$ cat config.mk
export PLATFORM = asap7
export DESIGN_NAME = merge_flat
export DESIGN_NICKNAME = d
export VERILOG_FILES = /design/src/rtl/merge_if.sv /design/src/rtl/merge.sv /design/src/flat_wrapper.sv
export SDC_FILE = /design/constraint.sdc
export NUM_CORES = 2
export LEC_CHECK = 0
export ABC_AREA = 0
export BUFFER_PORTS_ARGS = -buffer_cell BUFx2_ASAP7_75t_R
export CAP_MARGIN = 20
export CORE_MARGIN = 0.75
export CORE_UTILIZATION = 36
export CORNER = TC
export DETAILED_ROUTE_END_ITERATION = 10
export PLACE_DENSITY_LB_ADDON = 0.15
export SLEW_MARGIN = 20
export SYNTH_ARGS = -nofsm -noshare
export SYNTH_HDL_FRONTEND = slang
export SYNTH_SLANG_ARGS = --single-unit
$ cat constraint.sdc
# times in ps, capacitances in fF
create_clock -name clk -period 930 [get_ports clk]
set_clock_uncertainty 20 [all_clocks]
set_input_delay 46.5 -clock clk [delete_from_list [all_inputs] [get_ports clk]]
set_output_delay 46.5 -clock clk [all_outputs]
set_load 0.5 [all_outputs]
$ cat src/rtl/merge_if.sv
// Handshake/data bundle between the kernel compute array (master side)
// and the merge write-back serializer (slave side).
interface merge_if #(
  parameter int DATA_WIDTH    = 32,
  parameter int KERNEL_LENGTH = 3
);
  logic                                    wen;
  logic [KERNEL_LENGTH-1:0][DATA_WIDTH-1:0] din;
  logic                                    ren;
  logic [DATA_WIDTH-1:0]                   dout;
  logic                                    valid;
  logic                                    last;
  logic                                    full_flag;
  logic                                    empty_flag;

  modport master (
    output wen, din, ren,
    input  dout, valid, last, full_flag, empty_flag
  );

  modport slave (
    input  wen, din, ren,
    output dout, valid, last, full_flag, empty_flag
  );
endinterface

$ cat src/rtl/merge.sv
// merge: buffers one frame of BURST_LENGTH words on each of KERNEL_LENGTH
// parallel lanes, then serializes it lane-major onto a single stream for
// DMA write-back. Define MERGE_CHECKER_EN to expose internal pointers and
// RAM contents as debug ports.
module merge #(
  parameter int DATA_WIDTH    = 32,
  parameter int BURST_LENGTH  = 32,
  parameter int KERNEL_LENGTH = 3
) (
  input  logic clk,
  input  logic rst,
  merge_if.slave bus
`ifdef MERGE_CHECKER_EN
  ,
  output logic [$clog2(KERNEL_LENGTH)-1:0]                   lane_i_checker,
  output logic [$clog2(BURST_LENGTH)-1:0]                    beat_i_checker,
  output logic [$clog2(BURST_LENGTH)-1:0]                    wptr_i_checker,
  output logic [KERNEL_LENGTH-1:0][BURST_LENGTH-1:0][DATA_WIDTH-1:0] mem_checker
`endif
);

  localparam int PW = (BURST_LENGTH  > 1) ? $clog2(BURST_LENGTH)  : 1;
  localparam int LW = (KERNEL_LENGTH > 1) ? $clog2(KERNEL_LENGTH) : 1;
  localparam logic [PW-1:0] LAST_BEAT = PW'(BURST_LENGTH - 1);
  localparam logic [LW-1:0] LAST_LANE = LW'(KERNEL_LENGTH - 1);

  typedef enum logic {FILL, DRAIN} state_t;

  state_t                state;
  logic [PW-1:0]         wptr;
  logic [LW-1:0]         lane;
  logic [PW-1:0]         beat;
  logic [DATA_WIDTH-1:0] dout_r;
  logic                  valid_r;
  logic                  last_r;
  logic [DATA_WIDTH-1:0] mem [KERNEL_LENGTH][BURST_LENGTH];

  // Lane RAMs: all lanes written together at the shared pointer while filling.
  always_ff @(posedge clk) begin
    if (rst && state == FILL && bus.wen) begin
      for (int unsigned k = 0; k < KERNEL_LENGTH; k++) begin
        mem[k][wptr] <= bus.din[k];
      end
    end
  end

  // Frame FSM: fill pointer, drain counters and registered read outputs.
  always_ff @(posedge clk) begin
    if (!rst) begin
      state   <= FILL;
      wptr    <= '0;
      lane    <= '0;
      beat    <= '0;
      dout_r  <= '0;
      valid_r <= 1'b0;
      last_r  <= 1'b0;
    end else begin
      case (state)
        FILL: begin
          valid_r <= 1'b0;
          last_r  <= 1'b0;
          if (bus.wen) begin
            if (wptr == LAST_BEAT) begin
              wptr  <= '0;
              state <= DRAIN;
            end else begin
              wptr <= wptr + 1'b1;
            end
          end
        end
        DRAIN: begin
          if (bus.ren) begin
            dout_r  <= mem[lane][beat];
            valid_r <= 1'b1;
            last_r  <= (lane == LAST_LANE) && (beat == LAST_BEAT);
            if (beat == LAST_BEAT) begin
              beat <= '0;
              if (lane == LAST_LANE) begin
                lane  <= '0;
                state <= FILL;
              end else begin
                lane <= lane + 1'b1;
              end
            end else begin
              beat <= beat + 1'b1;
            end
          end else begin
            valid_r <= 1'b0;
            last_r  <= 1'b0;
          end
        end
        default: state <= FILL;
      endcase
    end
  end

  assign bus.dout       = dout_r;
  assign bus.valid      = valid_r;
  assign bus.last       = last_r;
  assign bus.full_flag  = (state == DRAIN);
  assign bus.empty_flag = (state == FILL) && (wptr == '0);

`ifdef MERGE_CHECKER_EN
  assign lane_i_checker = lane;
  assign beat_i_checker = beat;
  assign wptr_i_checker = wptr;

  // Flatten the lane RAMs onto the debug port.
  always_comb begin
    mem_checker = '0;
    for (int unsigned k = 0; k < KERNEL_LENGTH; k++) begin
      for (int unsigned b = 0; b < BURST_LENGTH; b++) begin
        mem_checker[k][b] = mem[k][b];
      end
    end
  end
`endif

endmodule

$ cat src/flat_wrapper.sv
// flat-port wrapper written by rule: the top's interface ports become plain ports
module merge_flat 
#(
  parameter int DATA_WIDTH    = 32,
  parameter int BURST_LENGTH  = 32,
  parameter int KERNEL_LENGTH = 3
)
  (clk, rst, bus_wen, bus_din, bus_ren, bus_dout, bus_valid, bus_last, bus_full_flag, bus_empty_flag);
  merge_if #(.DATA_WIDTH(DATA_WIDTH), .KERNEL_LENGTH(KERNEL_LENGTH)) bus_i ();
  input  logic clk;
  input  logic rst;
  input wire logic [$bits(bus_i.wen)-1:0] bus_wen;
  input wire logic [$bits(bus_i.din)-1:0] bus_din;
  input wire logic [$bits(bus_i.ren)-1:0] bus_ren;
  output wire logic [$bits(bus_i.dout)-1:0] bus_dout;
  output wire logic [$bits(bus_i.valid)-1:0] bus_valid;
  output wire logic [$bits(bus_i.last)-1:0] bus_last;
  output wire logic [$bits(bus_i.full_flag)-1:0] bus_full_flag;
  output wire logic [$bits(bus_i.empty_flag)-1:0] bus_empty_flag;
  assign bus_i.wen = bus_wen;
  assign bus_i.din = bus_din;
  assign bus_i.ren = bus_ren;
  assign bus_dout = bus_i.dout;
  assign bus_valid = bus_i.valid;
  assign bus_last = bus_i.last;
  assign bus_full_flag = bus_i.full_flag;
  assign bus_empty_flag = bus_i.empty_flag;
  merge #(.DATA_WIDTH(DATA_WIDTH), .BURST_LENGTH(BURST_LENGTH), .KERNEL_LENGTH(KERNEL_LENGTH)) u_core (.clk(clk), .rst(rst), .bus(bus_i));
endmodule
==> impl_metrics.toml <==
[power_and_ir_drop]
vdd_drop_max_v = 0.00217
p_leak_nw = 2160
power_switching_mw = 1.91
pwr-share-clk_pct = 42.6
comb_power_share_pct = 6.8
power_mw = 8.91
intPower_mw = 7.00
pwr-share-seq_pct = 50.6
swShare_pct = 21.4
pwr_density_cell_nw_per_um2 = 4190

[die]
die_area_sq_um = 5860
die_h_um = 76.6
coreArea_sq_um = 5610
ios = 136
row_count = 277
die_x_um = 76.6
start_util_pct = 36.1

[logic_synthesis]
netlist_instances = 15800
yosysTopAreaCell = "DFFHQNx1"
syn_area_sq_um = 2030
ys_seq_elements = 3121
synth.area.top_cells = "DFFHQNx1 45%, AO21x1 13%, NOR2x1 13%"
yosysWarnings = 2
syn-num-nets = 15900
synth_seq_area_share_pct = 44.9
avgSynthCellArea_sq_um = 0.128
synth_cell_type_count = 32
netlist.area_leader.share_pct = 44.9

[sta]
min_period_ps = 771
hold_slack_ps = 25.4
finalCritPeriodShare_pct = 82.9
drv_slew = 141
tightest_slew_ps = 559
hold_viol_final = 0
rsz0062_at_grt = "no"
clock.fmax_ghz = 1.30
setup_viol = 0
slew_headroom_pct = -74.7
tns_ps = 0

[clocking]
path_clk_slew_ps = 16
clkSinkCount = 3121
cts-root-buf = "BUFx16f"
clk_latency_ps = 135
numCtsBuffers = 179
postCtsSetupBuffers = 0
cts_tree = "done"
cts_resized = 0
cts.htree.levels = 4
hold_buffers = 447
clk_path_buf_depth = 4

[worst_setup_path]
cp-end-kind = "flip-flop"
setup.worst_path.start_class = "flip-flop"
crit_path_max_fanout = 124
required_ps = 1031
critPathKind = "flip-flop to flip-flop"
worst_ep_arrival_time_ps = 872

[grt]
grt_overflow = 0
grt_pass1_vias = 115000
grt_pass1_wl_um = 77100
track_usage_pct = 10.8
grt_max_degree = 142

[route]
route.m4.wl_um = 3520
wl_m3_um = 26500
first_pass_iters = 4
drc = 0
drt_iter0_drc = 3218
drtAntennaViolNets = 0
wirelength_m2_um = 24500
routedWlPerCell_um = 3.35
via_count = 136000
wl_um = 55100
dr.max_layer_used = "M6"
via_per_inst = 8.26

[run_status]
violations = "slew limit"
status = "complete, but fails checks"

[min_path]
min-delay-start = "bus_din[64]"
hp-class = "input pin to flip-flop"

[placement]
portBuffers = 135
gp_congestion = 0.547
hpwlAfterDp_um = 30000

[finish]
final_cell_mix = "3120 x AO21x1, 3117 x DFFHQNx1, 3078 x NOR2x1"
n_antenna_cell = 0
synthToLayoutAreaGrowth_pct = 4.90
final_common_cell = "AO21x1"
drive_gt1_share_pct = 19.4
nNetsFinal = 15400

[run]
maxCapViolations = 0
-- through the flow --
| stage | worst slack, ps | std cells | cell area (sq um) | utilization [%] |
|---|---|---|---|---|
| final | 159 | 16400 | 2130 | 37.9 |
| after floorplan | 569 | 15800 | 2030 | - |
| after detailed placement | 296 | 15600 | 1980 | 35.4 |
| after global routing | 172 | 16400 | 2130 | 37.9 |
| after global placement | 311 | 15600 | 1980 | 35.3 |
| after CTS | 292 | 16400 | 2120 | 37.7 |
-- cell usage after synthesis (all sizes together) --
cell type,n
OA211,1068
OA221,62
AO32,31
AND3,45
AO33,1
OA21,65
OR2,471
OR4,341
OA31,19
DFFHQN,3121
INV,1110
AND4,4
OAI21,469
NAND2,1073
OR3,8
AO222,105
AO221,63
AO21,3120
AND5,3
NOR2,3079
AND2,43
XNOR2,3
OAI22,1
BUF,1521
-- metal layers --
layer / vias to the layer above / global-route usage, %
M1: 51500 / -
M2: 78700 / 27.5
M3: 5132 / 22.3
M4: 417 / 1.74
M5: 2 / 0.898
M6: 0 / 0
M7: - / 0
-- sequential cells by signal (all words and copies together), names as in the netlist, named ones only --
register / flops
u_core.lane: 2
u_core.bus.full_flag: 1
u_core.bus.valid: 1
u_core.beat: 5
u_core.wptr: 5
u_core.bus.dout: 32
u_core.mem: 3072
u_core.bus.last: 1
-- power by group through the flow --
stage	logic, mW	registers, mW	clock network, mW
after global routing	0.644	4.51	3.94
after detailed placement	0.559	4.64	0
after CTS	0.609	4.51	3.83
final	0.610	4.51	3.79
after global placement	0.558	4.64	0
after floorplan	0.512	4.62	0
-- path summary, 6_finish.rpt --
path,endpoint,slack (ps),cells after the start
setup / recovery,u_core.bus.dout[16],159,7
hold / removal,u_core.mem[2][864],25,4
setup reg to reg,u_core.bus.dout[16],159,7
hold reg to reg,u_core.mem[1][328],50,2
-- cell type report --
cell class	count	area, sq um
Inverter	1110	48.9
Clock inverter	31	2.92
Fill cell	26700	3490
Tap cell	972	28.3
Clock buffer	286	96.7
Sequential cell	3121	910
Timing Repair Buffer	839	83.4
Multi-Input combinational cell	10100	958
-- worst max-delay path, cell delays in order, from the launching register on --
cell	delay, ps
DFFHQNx3	126
BUFx10	66
BUFx3	133
OA211x2	68
OR4x1	41
OA221x2	38
OA21x2	32
OA31x2	27
-- kinds of logic (layout without fill, tap and decap cells) --
group / after synthesis / count (layout) / share of synthesized area (%)
buf+inv: 2631 / 2266 / 7.93
flops: 3121 / 3121 / 44.9
xor+xnor: 3 / 3 / 0.0237
simple gates: 5067 / 5067 / 22.1
compound gates: 5004 / 5004 / 25.1
No activity file was read; power rests on OpenSTA's default activity.
